File: src/rtl/axi_llc_pkg.sv
// -----------------------------------------------------------------------------
// axi_llc_pkg
// Shared definitions for the LLC data-way access path: data macro latency,
// requesting unit indices, the route FIFO entry type and a default request
// payload carrying the write-enable field the way arbiter inspects.
// -----------------------------------------------------------------------------
package axi_llc_pkg;

   // Read latency of the data macro in cycles; sizes the outstanding-read route FIFO.
   localparam int unsigned DataMacroLatency = 2;

   // Requesting units, listed in fixed-priority order (lowest index wins).
   localparam int unsigned NumUnits   = 4;
   localparam int unsigned EvictUnit  = 0;
   localparam int unsigned RefillUnit = 1;
   localparam int unsigned WUnit      = 2;
   localparam int unsigned RUnit      = 3;

   // One route FIFO entry: the unit that owns an outstanding read.
   typedef logic [$clog2(NumUnits)-1:0] route_idx_t;

   // Default data way request payload. The arbiter only looks at `we`.
   typedef struct packed {
      logic        we;
      logic [31:0] data;
   } way_req_t;

endpackage

File: src/rtl/axi_llc_way_arb_tree.sv
// -----------------------------------------------------------------------------
// axi_llc_way_arb_tree
// Combinational selection of one eligible requester.
//   AXI_LLC_WAY_ARB_RR_EN defined  : round-robin; the search starts at a
//                                    pointer that moves to (hs_idx_i+1) mod
//                                    NumReq after every handshake.
//   AXI_LLC_WAY_ARB_RR_EN undefined: fixed priority, lowest index wins; no
//                                    pointer register exists.
//
// Ports
//   clk_i     clock, rising edge
//   rst_i     asynchronous reset, active high (pointer back to 0)
//   req_i     per-unit eligible request
//   hs_i      a request handshake happened this cycle
//   hs_idx_i  index of the unit that completed that handshake
//   gnt_o     selected unit (0 when nothing is eligible)
// -----------------------------------------------------------------------------
module axi_llc_way_arb_tree #(
   parameter int unsigned NumReq = 4,
   parameter int unsigned IdxW   = (NumReq > 1) ? $clog2(NumReq) : 1
) (
   input  logic              clk_i,
   input  logic              rst_i,
   input  logic [NumReq-1:0] req_i,
   input  logic              hs_i,
   input  logic [IdxW-1:0]   hs_idx_i,
   output logic [IdxW-1:0]   gnt_o
);

   logic [IdxW-1:0] rr_ptr;
   logic [IdxW-1:0] cand;
   logic            found;

`ifdef AXI_LLC_WAY_ARB_RR_EN
   logic [IdxW-1:0] ptr_q, ptr_d;

   // The pointer follows the unit actually served, which may be a held grant
   // rather than this cycle's search result.
   always_comb begin
      ptr_d = ptr_q;
      if (hs_i) begin
         ptr_d = (hs_idx_i == IdxW'(NumReq - 1)) ? '0 : hs_idx_i + IdxW'(1);
      end
   end

   always_ff @(posedge clk_i or posedge rst_i) begin
      if (rst_i) begin
         ptr_q <= '0;
      end else begin
         ptr_q <= ptr_d;
      end
   end

   assign rr_ptr = ptr_q;
`else
   logic unused_rr;

   assign rr_ptr    = '0;
   assign unused_rr = ^{clk_i, rst_i, hs_i, hs_idx_i};
`endif

   // Scan starting at the pointer, wrapping; the first eligible unit wins.
   always_comb begin
      gnt_o = '0;
      found = 1'b0;
      cand  = '0;
      for (int unsigned k = 0; k < NumReq; k++) begin
         cand = IdxW'((32'(rr_ptr) + k) % NumReq);
         if (!found && req_i[cand]) begin
            found = 1'b1;
            gnt_o = cand;
         end
      end
   end

endmodule

File: src/rtl/fifo_v3.sv
// -----------------------------------------------------------------------------
// fifo_v3
// Synchronous, non-fall-through FIFO of DEPTH entries. A push into a full
// FIFO and a pop from an empty FIFO are ignored; a push and pop in the same
// cycle on a non-full, non-empty FIFO keep the fill level unchanged.
//
// Ports
//   clk_i       clock, rising edge
//   rst_ni      asynchronous reset, active low
//   flush_i     synchronous clear of all entries
//   testmode_i  unused, kept for drop-in compatibility
//   full_o      no free entry
//   empty_o     no stored entry
//   usage_o     fill level (low ADDR_DEPTH bits)
//   data_i      write data
//   push_i      write request
//   data_o      oldest entry (registered storage, not data_i)
//   pop_i       read/remove request
// -----------------------------------------------------------------------------
module fifo_v3 #(
   parameter int unsigned DATA_WIDTH = 32,
   parameter int unsigned DEPTH      = 8,
   parameter int unsigned ADDR_DEPTH = (DEPTH > 1) ? $clog2(DEPTH) : 1
) (
   input  logic                  clk_i,
   input  logic                  rst_ni,
   input  logic                  flush_i,
   input  logic                  testmode_i,
   output logic                  full_o,
   output logic                  empty_o,
   output logic [ADDR_DEPTH-1:0] usage_o,
   input  logic [DATA_WIDTH-1:0] data_i,
   input  logic                  push_i,
   output logic [DATA_WIDTH-1:0] data_o,
   input  logic                  pop_i
);

   localparam int unsigned FifoDepth = (DEPTH > 0) ? DEPTH : 1;
   localparam int unsigned CntW      = ADDR_DEPTH + 1;
   localparam logic [ADDR_DEPTH-1:0] LastPtr = ADDR_DEPTH'(FifoDepth - 1);

   logic [ADDR_DEPTH-1:0] rd_ptr_q, rd_ptr_d;
   logic [ADDR_DEPTH-1:0] wr_ptr_q, wr_ptr_d;
   logic [CntW-1:0]       cnt_q, cnt_d;
   logic [DATA_WIDTH-1:0] mem_q [FifoDepth];
   logic                  push, pop;
   logic                  unused_testmode;

   assign unused_testmode = testmode_i;

   assign full_o  = (cnt_q == CntW'(FifoDepth));
   assign empty_o = (cnt_q == '0);
   assign usage_o = cnt_q[ADDR_DEPTH-1:0];
   assign data_o  = mem_q[rd_ptr_q];

   assign push = push_i & ~full_o;
   assign pop  = pop_i & ~empty_o;

   always_comb begin
      // NOTE: every variable gets a default before any branch, so no path leaves it unassigned and no latch is inferred.
      rd_ptr_d = rd_ptr_q;
      wr_ptr_d = wr_ptr_q;
      cnt_d    = cnt_q;
      if (push) begin
         wr_ptr_d = (wr_ptr_q == LastPtr) ? '0 : wr_ptr_q + ADDR_DEPTH'(1);
      end
      if (pop) begin
         rd_ptr_d = (rd_ptr_q == LastPtr) ? '0 : rd_ptr_q + ADDR_DEPTH'(1);
      end
      if (push && !pop) begin
         cnt_d = cnt_q + CntW'(1);
      end else if (!push && pop) begin
         cnt_d = cnt_q - CntW'(1);
      end
      if (flush_i) begin
         rd_ptr_d = '0;
         wr_ptr_d = '0;
         cnt_d    = '0;
      end
   end

   always_ff @(posedge clk_i or negedge rst_ni) begin
      if (!rst_ni) begin
         // NOTE: state registers use non-blocking assignments so every flop samples pre-edge values regardless of block order.
         rd_ptr_q <= '0;
         wr_ptr_q <= '0;
         cnt_q    <= '0;
      end else begin
         rd_ptr_q <= rd_ptr_d;
         wr_ptr_q <= wr_ptr_d;
         cnt_q    <= cnt_d;
      end
   end

   // NOTE: storage is deliberately not reset; only the pointers and count are, and entries are never read while the count says empty.
   always_ff @(posedge clk_i) begin
      if (push && !flush_i) begin
         mem_q[wr_ptr_q] <= data_i;
      end
   end

endmodule

File: src/rtl/axi_llc_way_arbiter.sv
// -----------------------------------------------------------------------------
// axi_llc_way_arbiter
// Arbitrates NumReq units (0 evict, 1 refill, 2 write, 3 read) onto a single
// LLC data way and routes read responses back to the unit that issued them.
// Grant is combinational (no added latency). A stalled grant is held until
// its handshake. Reads are only eligible while the route FIFO has room;
// writes are always eligible and leave no route entry.
// Build option: AXI_LLC_WAY_ARB_RR_EN selects round-robin instead of fixed
// priority.
//
// Ports
//   clk_i            clock, rising edge
//   rst_i            asynchronous reset, active high
//   req_i            per-unit request payload
//   req_valid_i      per-unit request valid
//   req_ready_o      per-unit request accepted (only the granted bit)
//   way_inp_o        granted payload to the data way
//   way_inp_valid_o  data way request valid
//   way_inp_ready_i  data way ready
//   way_out_i        data way read response
//   way_out_valid_i  response valid
//   way_out_ready_o  response accepted
//   rsp_o            response payload, broadcast to all units
//   rsp_valid_o      response valid, one-hot to the owning unit
//   rsp_ready_i      per-unit response ready
// -----------------------------------------------------------------------------
module axi_llc_way_arbiter
   import axi_llc_pkg::*;
#(
   parameter int unsigned NumReq     = 4,
   parameter int unsigned RouteDepth = DataMacroLatency + 2,
   // Default payload types must carry `we` for the eligibility check.
   parameter type         way_inp_t  = way_req_t,
   parameter type         way_oup_t  = logic
) (
   input  logic                    clk_i,
   input  logic                    rst_i,
   input  way_inp_t [NumReq-1:0]   req_i,
   input  logic [NumReq-1:0]       req_valid_i,
   output logic [NumReq-1:0]       req_ready_o,
   output way_inp_t                way_inp_o,
   output logic                    way_inp_valid_o,
   input  logic                    way_inp_ready_i,
   input  way_oup_t                way_out_i,
   input  logic                    way_out_valid_i,
   output logic                    way_out_ready_o,
   output way_oup_t                rsp_o,
   output logic [NumReq-1:0]       rsp_valid_o,
   input  logic [NumReq-1:0]       rsp_ready_i
);

   localparam int unsigned IdxW   = (NumReq > 1) ? $clog2(NumReq) : 1;
   localparam int unsigned RouteW = (RouteDepth > 1) ? $clog2(RouteDepth) : 1;

   logic [NumReq-1:0] eligible;
   logic [IdxW-1:0]   tree_gnt;
   logic [IdxW-1:0]   gnt;
   logic              inp_hs;

   logic              hold_q, hold_d;
   logic [IdxW-1:0]   hold_idx_q, hold_idx_d;

   logic              route_full, route_empty;
   logic              route_push, route_pop;
   logic [IdxW-1:0]   route_head;
   logic [RouteW-1:0] unused_route_usage;

   // ---------------------------------------------------------------- request
   always_comb begin
      eligible = '0;
      for (int unsigned i = 0; i < NumReq; i++) begin
         eligible[i] = req_valid_i[i] & (req_i[i].we | ~route_full);
      end
   end

   axi_llc_way_arb_tree #(
      .NumReq (NumReq),
      .IdxW   (IdxW)
   ) i_arb_tree (
      .clk_i    (clk_i),
      .rst_i    (rst_i),
      .req_i    (eligible),
      .hs_i     (inp_hs),
      .hs_idx_i (gnt),
      .gnt_o    (tree_gnt)
   );

   // A request presented without a handshake keeps the grant on the next
   // cycle. The held unit stays eligible: the FIFO only fills on handshakes.
   assign gnt = hold_q ? hold_idx_q : tree_gnt;

   always_comb begin
      way_inp_o       = req_i[gnt];
      // Outputs are forced idle while reset is asserted, not just after it.
      way_inp_valid_o = eligible[gnt] & ~rst_i;
      inp_hs          = way_inp_valid_o & way_inp_ready_i;
      req_ready_o     = '0;
      req_ready_o[gnt] = inp_hs;
      route_push      = inp_hs & ~way_inp_o.we;
      hold_d          = way_inp_valid_o & ~way_inp_ready_i;
      hold_idx_d      = gnt;
   end

   always_ff @(posedge clk_i or posedge rst_i) begin
      if (rst_i) begin
         hold_q     <= 1'b0;
         hold_idx_q <= '0;
      end else begin
         hold_q     <= hold_d;
         hold_idx_q <= hold_idx_d;
      end
   end

   // --------------------------------------------------------------- response
   fifo_v3 #(
      .DATA_WIDTH (IdxW),
      .DEPTH      (RouteDepth)
   ) i_route_fifo (
      .clk_i      (clk_i),
      .rst_ni     (~rst_i),
      .flush_i    (1'b0),
      .testmode_i (1'b0),
      .full_o     (route_full),
      .empty_o    (route_empty),
      .usage_o    (unused_route_usage),
      .data_i     (gnt),
      .push_i     (route_push),
      .data_o     (route_head),
      .pop_i      (route_pop)
   );

   // A response with no outstanding route is never acknowledged.
   always_comb begin
      rsp_o                   = way_out_i;
      rsp_valid_o             = '0;
      rsp_valid_o[route_head] = way_out_valid_i & ~route_empty;
      way_out_ready_o         = rsp_ready_i[route_head] & ~route_empty;
      route_pop               = way_out_valid_i & way_out_ready_o;
   end

   rsp_needs_route: assert property (
      @(posedge clk_i) disable iff (rst_i) way_out_valid_i |-> !route_empty
   );

endmodule

File: config.mk
export PLATFORM = asap7
export DESIGN_NAME = axi_llc_way_arbiter
export DESIGN_NICKNAME = d
export VERILOG_FILES = /design/src/rtl/axi_llc_pkg.sv /design/src/rtl/axi_llc_way_arb_tree.sv /design/src/rtl/fifo_v3.sv /design/src/rtl/axi_llc_way_arbiter.sv
export SDC_FILE = /design/constraint.sdc
export NUM_CORES = 1
export LEC_CHECK = 0
export BUFFER_PORTS_ARGS = -buffer_cell BUFx2_ASAP7_75t_R
export CORE_MARGIN = 2.5
export CORE_UTILIZATION = 46
export CORNER = BC
export CTS_CLUSTER_DIAMETER = 20
export DETAILED_ROUTE_END_ITERATION = 16
export MAX_ROUTING_LAYER = M5
export PLACE_DENSITY = 0.88
export SLEW_MARGIN = 20
export SYNTH_ARGS = -nofsm -noshare
export SYNTH_HDL_FRONTEND = slang
export SYNTH_SLANG_ARGS = --single-unit
File: constraint.sdc
# times in ps, capacitances in fF
create_clock -name clk_i -period 400 [get_ports clk_i]
set_input_delay 80 -clock clk_i [delete_from_list [all_inputs] [get_ports clk_i]]
set_output_delay 80 -clock clk_i [all_outputs]
set_load 10 [all_outputs]
==> out/metrics.cfg, run 1 <==
[drt]
drcViolationCount = 0
dr.pass1.iters = 4
viasPerCell = 6.533
via_count = 4011
ant_nets = 0
drtIter0Drc = 136
routed_wl_um = 1452
wire_per_inst_um = 2.365

[final_layout]
area_growth_pct = 39.81
final_area_um2 = 53.51
antenna_cells = 0
final_nets = 694
layout-drive-gt1-share_pct = 68.25

[floorplan]
coreArea_um2 = 80.83
io_pins = 189
die_width_um = 14.12
start_util_pct = 47.35
die_h_um = 14.12
die_area_um2 = 199.4
rows = 33

[setup_path]
slowest_stage = DFFASRHQNx1
reg2reg_from = i_route_fifo.cnt_q[1]
critPathLaunch = i_route_fifo.cnt_q[1]
cp_cell_sequence = NAND2x2, OA31x2, AO21x1, AOI21x1, BUFx10, AND2x2, OR3x1, OA21x2, BUFx2
cp_slowest_stage_delay_ps = 59
rrSetupSlack_ps = 88
cp.required_ps = 320
criticalPathCategory = reg2out
start_kind = register
worstReg2RegEnd = i_route_fifo.cnt_q[1]
cp-end-kind = output port
r2r_cells = 10
arrival_ps = 316
crit_fanout = 69
crit_path_end = way_inp_o[31]

[pwr]
irDropWorstVdd_uv = 3515
p_per_area_mw_per_mm2 = 17210
p_leak_nw = 35.91

[cts]
cts_hold_buf = 0
clock-sinks = 18
cts_tree = done
path_clk_slew_ps = 25
cts_buffers = 3
cts_root_buffer = BUFx2
clock_latency_ps = 34
htree_levels = 1
clockBufferDepth = 2

[synthesis]
ys_seq_area_share_pct = 16.00
yosysUniqueCellTypes = 34
synth_top_area_share_pct = 23.77
ys_seq_elements = 18
yosysWarningCount = 1
postSynthCellCount = 366
syn_area_um2 = 38.27
synthFlopType = DFFASRHQNx1
async_flop_share_pct = 55.56
netlist_top_cells_area = AND2x2 (24%), OA21x2 (10%), DFFASRHQNx1 (9.9%), OR3x1 (9.6%), AO21x1 (8.9%)
synth_top_cell_by_area = AND2x2
ys_top_cells_by_count = AND2x2 (104), OR3x1 (42), AO21x1 (39), OA21x2 (39), BUFx2 (25)
yosysMostFrequentCell = AND2x2
syn_area_per_cell_um2 = 0.1046

[sta]
finalClockSkew_ps = 3.660
finalCritPeriodShare_pct = 98.92
rsz0062_at_grt = no
finalHoldViolations = 0
period_needed_ps = 395.7
fmax_mhz = 2527
setup_ws_ps = 4.322
worst_slew_pin_slew_ps = 77.02
setup_viol = 0
max_slew_margin_pct = 75.93
fin_setup_tns_ps = 0
finalMaxSlewViolations = 0

[place]
port_buffers = 186
pre_cts_slack_ps = 35.44
hpwl_um = 1248
gp_congestion = 0.6411
placed_area_um2 = 52.62

[global_route]
grt_pass1_vias = 3799
grt_pass1_wl_um = 2042
grt_overflow_total = 0
grt_usage_pct = 10.56
grt_max_degree = 70

[worst_hold_path]
worstHoldPathType = reg2reg
min_from = i_route_fifo.mem_q[0][1]

[job]
maxCapViolations = 0

[outcome]
outcome = complete, no violations

-- how the worst min path moves through the flow --
| stage | to | slack, ps | cells past startpoint |
|---|---|---|---|
| after floorplan | i_route_fifo.mem_q[1][0] | 35 | 1 |
| after global placement | i_route_fifo.mem_q[0][1] | 37 | 1 |
| after detailed placement | i_route_fifo.mem_q[0][1] | 37 | 1 |
| after CTS | i_route_fifo.mem_q[0][1] | 38 | 1 |
| after global routing | i_route_fifo.mem_q[0][1] | 39 | 1 |
| final | i_route_fifo.mem_q[0][1] | 38 | 1 |
-- metal layers --
layer / global-route usage, % / wire length [µm] / vias up
M7: - / 0 / -
M6: - / 0 / 0
M5: 7.381 / 260 / 0
M4: 5.317 / 219 / 152
M3: 14.71 / 583 / 315
M2: 13.08 / 388 / 1945
M1: - / - / 1599
-- worst max-delay path, delay by kind of cell, from the launching register on --
family / cells / cell delay [ps]
flops: 1 / 59
simple gates: 3 / 72
compound gates: 4 / 72
buf+inv: 2 / 52
-- placed cells by master, fill, tap and decap left out, drive strengths merged --
master	count
AND4	6
AND2	105
AOI21	8
DFFHQN	8
AO221	1
OA22	1
OA221	1
NOR2	6
AO21	39
TIEHI	10
OA21	39
OR3	42
OR2	2
AOI22	1
AND3	8
AND5	1
AO22	2
OA211	9
OAI21	1
DFFASRHQN	10
AO31	1
BUF	201
NAND2	9
INV	23
XNOR2	7
OA31	3
OR4	4
-- cells by family after synthesis --
logic type / share of synthesized area [%]
XOR/XNOR: 2.933
AO/OA/AOI/OAI: 29.56
AND/OR/NAND/NOR: 42.93
flip-flops: 16.00
buffers and inverters: 8.457
other: 0.1143
-- cell type report --
| class | instances | area [µm²] |
|---|---|---|
| clock buffers | 4 | 0.2916 |
| multi-input cells | 296 | 28.87 |
| flip-flops and latches | 18 | 6.124 |
| tie cells | 10 | 0.4374 |
| well taps | 66 | 1.925 |
| inverters | 23 | 1.050 |
| fillers | 447 | 27.32 |
| repair buffers | 197 | 14.81 |
-- report_power, final --
group          switching (W)  internal, W  total [W]  leakage, nW
clock network      0.0000212    0.0000134  0.0000346        0.174
registers          0.0000392     0.000118   0.000157         2.32
logic               0.000404     0.000326   0.000729         33.4
total               0.000464     0.000457   0.000921         35.9
-- flip-flops by register name (all words and copies together) (netlist names) --
register,flops
i_route_fifo.cnt_q,3
hold_q,1
i_route_fifo.wr_ptr_q,2
i_route_fifo.mem_q,8
i_route_fifo.rd_ptr_q,2
hold_idx_q,2
-- per-stage QoR --
stage	power (W)	hold slack [ps]	instances	util (%)
after floorplan	0.0007572	35.20	375	-
after global placement	0.0008616	36.55	604	65.10
after detailed placement	0.0008706	37.19	604	65.10
after CTS	0.0009040	37.58	608	65.46
after global routing	0.0009484	38.55	614	66.20
final	0.0009210	37.57	614	66.20
-- repair_timing --
action                                  in CTS  in global routing
setup buffers                                0                  6
gates resized for setup                      0                  3
endpoints found under the setup margin       0                 32
Power figures use the tool's default switching activity.
==> inputs of run 2 (changes only) <==
--- a/config.mk
+++ b/config.mk
@@ -5,9 +5,10 @@
 export SDC_FILE = /design/constraint.sdc
 export NUM_CORES = 1
 export LEC_CHECK = 0
+export ABC_AREA = 1
 export BUFFER_PORTS_ARGS = -buffer_cell BUFx2_ASAP7_75t_R
 export CORE_MARGIN = 2.5
-export CORE_UTILIZATION = 46
+export CORE_UTILIZATION = 43
 export CORNER = BC
 export CTS_CLUSTER_DIAMETER = 20
 export DETAILED_ROUTE_END_ITERATION = 16
==> out/metrics.cfg, run 2 <==
[outcome]
outcome = complete, no violations  ; unchanged

[floorplan]
die_width_um = 13.51  ; was 14.12 µm
io_pins = 189  ; unchanged
die_area_um2 = 182.6  ; was 199.4 µm²
die_h_um = 13.51  ; was 14.12 µm
coreArea_um2 = 68.23  ; was 80.83 µm²
start_util_pct = 45.68  ; was 47.35%
rows = 30  ; was 33

[sta]
finalCritPeriodShare_pct = 98.04  ; was 98.92%
finalHoldViolations = 0  ; unchanged
fmax_mhz = 2550  ; was 2527 MHz
max_slew_margin_pct = 84.54  ; was 75.93%
period_needed_ps = 392.2  ; was 395.7 ps
setup_viol = 0  ; unchanged
finalMaxSlewViolations = 0  ; unchanged
hold_ws_ps = 48.03  ; was 37.57 ps
worst_slew_pin_slew_ps = 49.47  ; was 77.02 ps
finalClockSkew_ps = 2.777  ; was 3.660 ps

[final_layout]
final_nets = 599  ; was 694
area_growth_pct = 55.57  ; was 39.81%
fin_cells = 513  ; was 614
fillCellCount = 349  ; was 447
top_register = i_route_fifo.mem_q  ; unchanged
largest_reg_flops = 8  ; unchanged
reg.largest.list = i_route_fifo.mem_q: 8 flops, i_route_fifo.cnt_q: 3 flops  ; unchanged
final_common_cell = BUFx2  ; unchanged
antenna_cells = 0  ; unchanged
fin_util_pct = 71.07  ; was 66.20%
final_cell_mix = BUFx2 (163), BUFx3 (38), INVx1 (33)  ; was BUFx2 (190), AND2x2 (104), OR3x1 (42)
layout-drive-gt1-share_pct = 54.08  ; was 68.25%

[synthesis]
yosysMostFrequentCell = INVx1  ; was AND2x2
yosysUniqueCellTypes = 27  ; was 34
ys_seq_area_share_pct = 19.64  ; was 16.00%
ys_top_cells_by_count = INVx1 (33), AO221x1 (32), AO22x1 (32)  ; was AND2x2 (104), OR3x1 (42), AO21x1 (39), OA21x2 (39), BUFx2 (25)
async_flop_share_pct = 55.56  ; unchanged
synthFlopType = DFFASRHQNx1  ; unchanged
syn_area_per_cell_um2 = 0.1242  ; was 0.1046 µm²
yosysWarningCount = 1  ; unchanged
syn_area_um2 = 31.17  ; was 38.27 µm²
synth_top_area_share_pct = 14.97  ; was 23.77%
netlist_top_cells_area = AO221x1 (15%), AO22x1 (13%), DFFASRHQNx1 (12%), DFFHQNx1 (7.5%), NAND2x1 (6.7%)  ; was AND2x2 (24%), OA21x2 (10%), DFFASRHQNx1 (9.9%), OR3x1 (9.6%), AO21x1 (8.9%)
ys_seq_elements = 18  ; unchanged
synth_top_cell_by_area = AO221x1  ; was AND2x2
postSynthCellCount = 251  ; was 366

[place]
gp_congestion = 0.6886  ; was 0.6411
hpwl_um = 1282  ; was 1248 µm
port_buffers = 186  ; unchanged
dp_cells = 498  ; was 604

[worst_hold_path]
min_from = i_route_fifo.mem_q[1][1]  ; was i_route_fifo.mem_q[0][1]
hold_path_end = i_route_fifo.mem_q[1][1]  ; was i_route_fifo.mem_q[0][1]
worstHoldPathType = reg2reg  ; unchanged
holdPathStages = 3  ; was 1

[global_route]
grt_util_m2_pct = 16.66  ; was 13.08%
top_usage_layer = M2  ; was M3
grt_util_m3_pct = 15.54  ; was 14.71%
grt_usage_pct = 11.59  ; was 10.56%
use_m4_pct = 3.740  ; was 5.317%
grt_max_degree = 34  ; was 70
grt_overflow_total = 0  ; unchanged
grt_pass1_wl_um = 1993  ; was 2042 µm
grt_pass1_vias = 3234  ; was 3799

[setup_path]
crit_fanout = 33  ; was 69
cp.required_ps = 320  ; about the same
cp-end-kind = output port  ; unchanged
rrSetupSlack_ps = 84  ; was 88 ps
arrival_ps = 312  ; was 316 ps
reg2reg_from = i_route_fifo.cnt_q[2]  ; was i_route_fifo.cnt_q[1]
worstReg2RegEnd = i_route_fifo.cnt_q[0]  ; was i_route_fifo.cnt_q[1]
start_kind = register  ; unchanged
r2r_cells = 15  ; was 10
criticalPathCategory = reg2out  ; unchanged

[cts]
cts_tree = done  ; unchanged
path_clk_slew_ps = 24  ; was 25 ps
cts_buffers = 3  ; unchanged
htree_levels = 1  ; unchanged
clockBufferDepth = 2  ; unchanged
clock-sinks = 18  ; unchanged
clock_latency_ps = 34  ; about the same
cts_root_buffer = BUFx2  ; unchanged

[pwr]
intPower_w = 0.0003924  ; was 0.0004569 W
p_seq_share_pct = 16.1  ; was 17.1%
power_switching_w = 0.0004809  ; was 0.0004641 W
p_per_area_mw_per_mm2 = 18010  ; was 17210 mW/mm²
p_leak_nw = 26.05  ; was 35.91 nW
pwr-share-clk_pct = 4.5  ; was 3.8%
pwr-share-comb_pct = 79.4  ; was 79.2%
switching_share_pct = 55.07  ; was 50.39%
irDropWorstVdd_uv = 4032  ; was 3515 µV

[drt]
drtIter0Drc = 123  ; was 136
viasPerCell = 6.856  ; was 6.533
drcViolationCount = 0  ; unchanged
ant_nets = 0  ; unchanged
routed_wl_um = 1456  ; was 1452 µm
wire_per_inst_um = 2.838  ; was 2.365 µm
dr.pass1.iters = 5  ; was 4
via_count = 3517  ; was 4011

[job]
maxCapViolations = 0  ; unchanged

run 2: cell count changes after synthesis, moves of 30 or more:
cell | previous run | this run
OA21x2 | 39 | 5
AND2x2 | 104 | 8
AO22x1 | 2 | 32
AO221x1 | 1 | 32
OR3x1 | 42 | 0
AO21x1 | 39 | 6
run 2: worst max-delay path by stage:
stage	slack (ps)	to	start
5_1_grt	-1	way_inp_o[29]	i_route_fifo.cnt_q[1]
6_report	8	way_inp_o[18]	i_route_fifo.cnt_q[2]
3_5_place_dp	18	way_inp_o[31]	req_i[32]
2_1_floorplan	42	way_inp_o[23]	i_route_fifo.cnt_q[0]
3_3_place_gp	24	way_inp_o[25]	req_i[32]
4_1_cts	0.9	way_inp_o[25]	i_route_fifo.cnt_q[2]
run 2: power by group through the flow:
stage	registers [W]	clock network [W]	logic, W
6_report	0.000141	0.0000390	0.000694
5_1_grt	0.000142	0.0000417	0.000715
4_1_cts	0.000142	0.0000392	0.000663
3_5_place_dp	0.000147	0	0.000646
3_3_place_gp	0.000146	0	0.000639
2_1_floorplan	0.000146	0	0.000517
run 2: repair_timing:
item	in CTS	in global routing
endpoints found under the setup margin	36	36
hold buffers	0	0
setup buffers	6	5
endpoints found under the hold margin	0	0
resized for setup	2	28
pin swaps	1	2
run 2: cells by family (layout without fill, tap and decap cells):
logic type,Yosys count,count (layout),share of synthesized area [%]
other,1,10,0.1403
flip-flops,18,18,19.64
AND/OR/NAND/NOR,67,67,23.53
AO/OA/AOI/OAI,108,108,44.48
XOR/XNOR,7,7,3.601
buffers and inverters,50,243,8.606
run 2: per-layer routing:
layer / part of all wire (%) / up-vias / wire length (µm)
M7: 0 / - / 0
M3: 40 / 370 / 576
M5: 18 / 0 / 258
M1: - / 1310 / -
M6: 0 / 0 / 0
M4: 15 / 159 / 218
M2: 28 / 1678 / 403
run 2: layout make-up:
cell class	instances	area, µm²	share of cell area, %
repair buffers	202	15.54	32.05
tie cells	10	0.4374	0.9020
inverters	37	1.735	3.578
clock buffers	4	0.3353	0.6915
well taps	60	1.750	3.608
multi-input cells	182	22.57	46.54
flip-flops and latches	18	6.124	12.63
run 2: critical path, cell delays in order, from the launching register on:
cell and delay [ps]:
DFFASRHQNx1 54, BUFx6f 19, NOR2x2 13, NAND2x2 9, AOI21x1 18, NAND2x1 11
OAI21x1 22, BUFx6f 20, INVx4 5, NAND2x1 11, INVx1 10, BUFx4f 23
AO221x1 28, BUFx3 21
run 2: per-stage QoR:
step / setup WS (ps) / area [µm²] / TNS, ps / power [W]
2_1_floorplan: 42.42 / 31.57 / 0 / 0.0006628
6_report: 7.847 / 48.49 / 0 / 0.0008734
5_1_grt: -1.362 / 48.49 / -5.294 / 0.0008993
3_5_place_dp: 18.35 / 46.42 / 0 / 0.0007931
3_3_place_gp: 23.85 / 46.42 / 0 / 0.0007855
4_1_cts: 0.8631 / 47.46 / 0 / 0.0008441
==> inputs of run 3 (changes only) <==
--- a/config.mk
+++ b/config.mk
@@ -10,9 +10,9 @@
 export CORE_MARGIN = 2.5
 export CORE_UTILIZATION = 43
 export CORNER = BC
+export CTS_BUF_LIST = BUFx16f_ASAP7_75t_R
 export CTS_CLUSTER_DIAMETER = 20
 export DETAILED_ROUTE_END_ITERATION = 16
-export MAX_ROUTING_LAYER = M5
 export PLACE_DENSITY = 0.88
 export SLEW_MARGIN = 20
 export SYNTH_ARGS = -nofsm -noshare
==> out/metrics.cfg, run 3 (synthesis gave the netlist of run 2 again) <==
[final_layout]
top_register = i_route_fifo.mem_q  ; unchanged
final_cell_mix = BUFx2 (186), INVx1 (33), AO22x1 (32), AO221x1 (32), NAND2x1 (24)  ; was BUFx2 (163), BUFx3 (38), INVx1 (33)
largest_reg_flops = 8  ; unchanged
reg.largest.list = i_route_fifo.mem_q: 8 flops, i_route_fifo.cnt_q: 3 flops  ; unchanged
final_common_cell = BUFx2  ; unchanged
layout-drive-gt1-share_pct = 53.56  ; was 54.08%
fin_cells = 510  ; was 513
final_nets = 596  ; was 599
antenna_cells = 0  ; unchanged
area_growth_pct = 55.00  ; was 55.57%

[drt]
viasPerCell = 7.078  ; was 6.856
via_count = 3610  ; was 3517
drtIter0Drc = 166  ; was 123
wire_per_inst_um = 2.871  ; was 2.838 µm
routed_wl_um = 1464  ; was 1456 µm
drcViolationCount = 0  ; unchanged
dr.pass1.iters = 4  ; was 5
ant_nets = 0  ; unchanged

[setup_path]
rrSetupSlack_ps = 88  ; was 84 ps
worstReg2RegEnd = i_route_fifo.mem_q[3][0]  ; was i_route_fifo.cnt_q[0]
reg2reg_from = i_route_fifo.cnt_q[1]  ; was i_route_fifo.cnt_q[2]
arrival_ps = 309  ; was 312 ps
crit_fanout = 28  ; was 33
critPathLaunch = i_route_fifo.cnt_q[1]  ; was i_route_fifo.cnt_q[2]
start_kind = register  ; unchanged
r2r_cells = 16  ; was 15
cp-end-kind = output port  ; unchanged
cp.required_ps = 320  ; about the same
criticalPathCategory = reg2out  ; unchanged

[floorplan]
die_width_um = 13.51  ; unchanged
die_h_um = 13.51  ; unchanged
rows = 30  ; unchanged
coreArea_um2 = 68.23  ; unchanged
die_area_um2 = 182.6  ; unchanged
start_util_pct = 45.68  ; unchanged
io_pins = 189  ; unchanged

[sta]
fmax_mhz = 2573  ; was 2550 MHz
finalClockSkew_ps = 1.358  ; was 2.777 ps
period_needed_ps = 388.6  ; was 392.2 ps
worst_slew_pin_slew_ps = 53.84  ; was 49.47 ps
finalCritPeriodShare_pct = 97.15  ; was 98.04%
fin_setup_tns_ps = 0  ; unchanged
setup_viol = 0  ; unchanged
finalMaxSlewViolations = 0  ; unchanged
max_slew_margin_pct = 83.17  ; was 84.54%
rsz0062_at_grt = no
finalHoldViolations = 0  ; unchanged
hold_ws_ps = 47.34  ; was 48.03 ps

[worst_hold_path]
hold_path_end = i_route_fifo.mem_q[1][1]  ; unchanged
worstHoldPathType = reg2reg  ; unchanged
min_from = i_route_fifo.mem_q[1][1]  ; unchanged
holdPathStages = 3  ; unchanged

[global_route]
grt_util_m2_pct = 15.46  ; was 16.66%
grt_usage_pct = 9.052  ; was 11.59%
grt_util_m3_pct = 15.94  ; was 15.54%
grt_pass1_wl_um = 2024  ; was 1993 µm
use_m4_pct = 5.490  ; was 3.740%
grt_overflow_total = 0  ; unchanged
grt_max_degree = 34  ; unchanged
grt_pass1_vias = 3374  ; was 3234
top_usage_layer = M3  ; was M2

[cts]
clock-sinks = 18  ; unchanged
htree_levels = 1  ; unchanged
cts_buffers = 3  ; unchanged
path_clk_slew_ps = 8  ; was 24 ps
clock_latency_ps = 28  ; was 34 ps
clockBufferDepth = 2  ; unchanged
cts_hold_buf = 0  ; unchanged
cts_root_buffer = BUFx16f  ; was BUFx2
cts_tree = done  ; unchanged

[pwr]
irDropWorstVdd_uv = 4907  ; was 4032 µV
p_leak_nw = 25.83  ; was 26.05 nW
p_per_area_mw_per_mm2 = 18800  ; was 18010 mW/mm²

[place]
port_buffers = 186  ; unchanged
dp_cells = 498  ; unchanged
hpwl_um = 1282  ; about the same
gp_congestion = 0.5955  ; was 0.6886

[job]
maxCapViolations = 0  ; unchanged

[outcome]
outcome = complete, no violations  ; unchanged

[run 3: worst max-delay path by stage]
| stage | to |
|---|---|
| after floorplan | way_inp_o[23] |
| after global placement | way_inp_o[25] |
| after detailed placement | way_inp_o[31] |
| after CTS | way_inp_o[25] |
| after global routing | way_inp_o[25] |
| final | way_inp_o[25] |
[run 3: repair_timing]
action | 4_1_cts | 5_1_grt
gates resized for setup | 2 | 0
pin swaps | 1 | 0
endpoints found under the setup margin | 32 | 35
cloned | 0 | 0
setup buffers | 3 | 5
[run 3: final cells by class]
cell class | count | area (µm²)
Sequential cell | 18 | 6.124
Clock inverter | 1 | 0.05832
Fill cell | 354 | 19.92
Inverter | 37 | 1.735
Tap cell | 60 | 1.750
Tie cell | 10 | 0.4374
Multi-Input combinational cell | 182 | 22.44
Clock buffer | 3 | 0.9623
Timing Repair Buffer | 199 | 14.81
[run 3: critical path, stage by stage (launching register included)]
cell and delay (ps):
DFFASRHQNx1 54, NAND2x2 21, NOR2x2 18, AOI21x1 19
OAI21x1 13, AOI21x1 29, NOR2x2 24, BUFx6f 24
AO22x1 21, AO221x1 23, BUFx2 26
[run 3: report_power, final]
group          total [W]  internal [W]  leakage (nW)  switching (W)
sequential      0.000143      0.000116          2.45      0.0000274
combinational   0.000667      0.000242          22.4       0.000425
clock          0.0000979     0.0000692          1.01      0.0000287
total           0.000908      0.000427          25.8       0.000481
[run 3: routing by layer]
layer	routed length, µm	up-vias	part of all wire [%]
M6	0	0	0
M1	-	1305	-
M3	588	374	40
M4	254	180	17
M7	0	-	0
M5	255	2	17
M2	365	1749	25
[run 3: per-stage QoR]
step	util, %	power [W]	cell area (µm²)	worst slack, ps
after floorplan	-	0.0006628	31.57	42.42
after global placement	68.03	0.0007855	46.42	23.98
after detailed placement	68.03	0.0007924	46.42	19.60
after CTS	70.17	0.0008975	47.88	5.268
after global routing	70.81	0.0009349	48.32	1.131
final	70.81	0.0009082	48.32	11.42
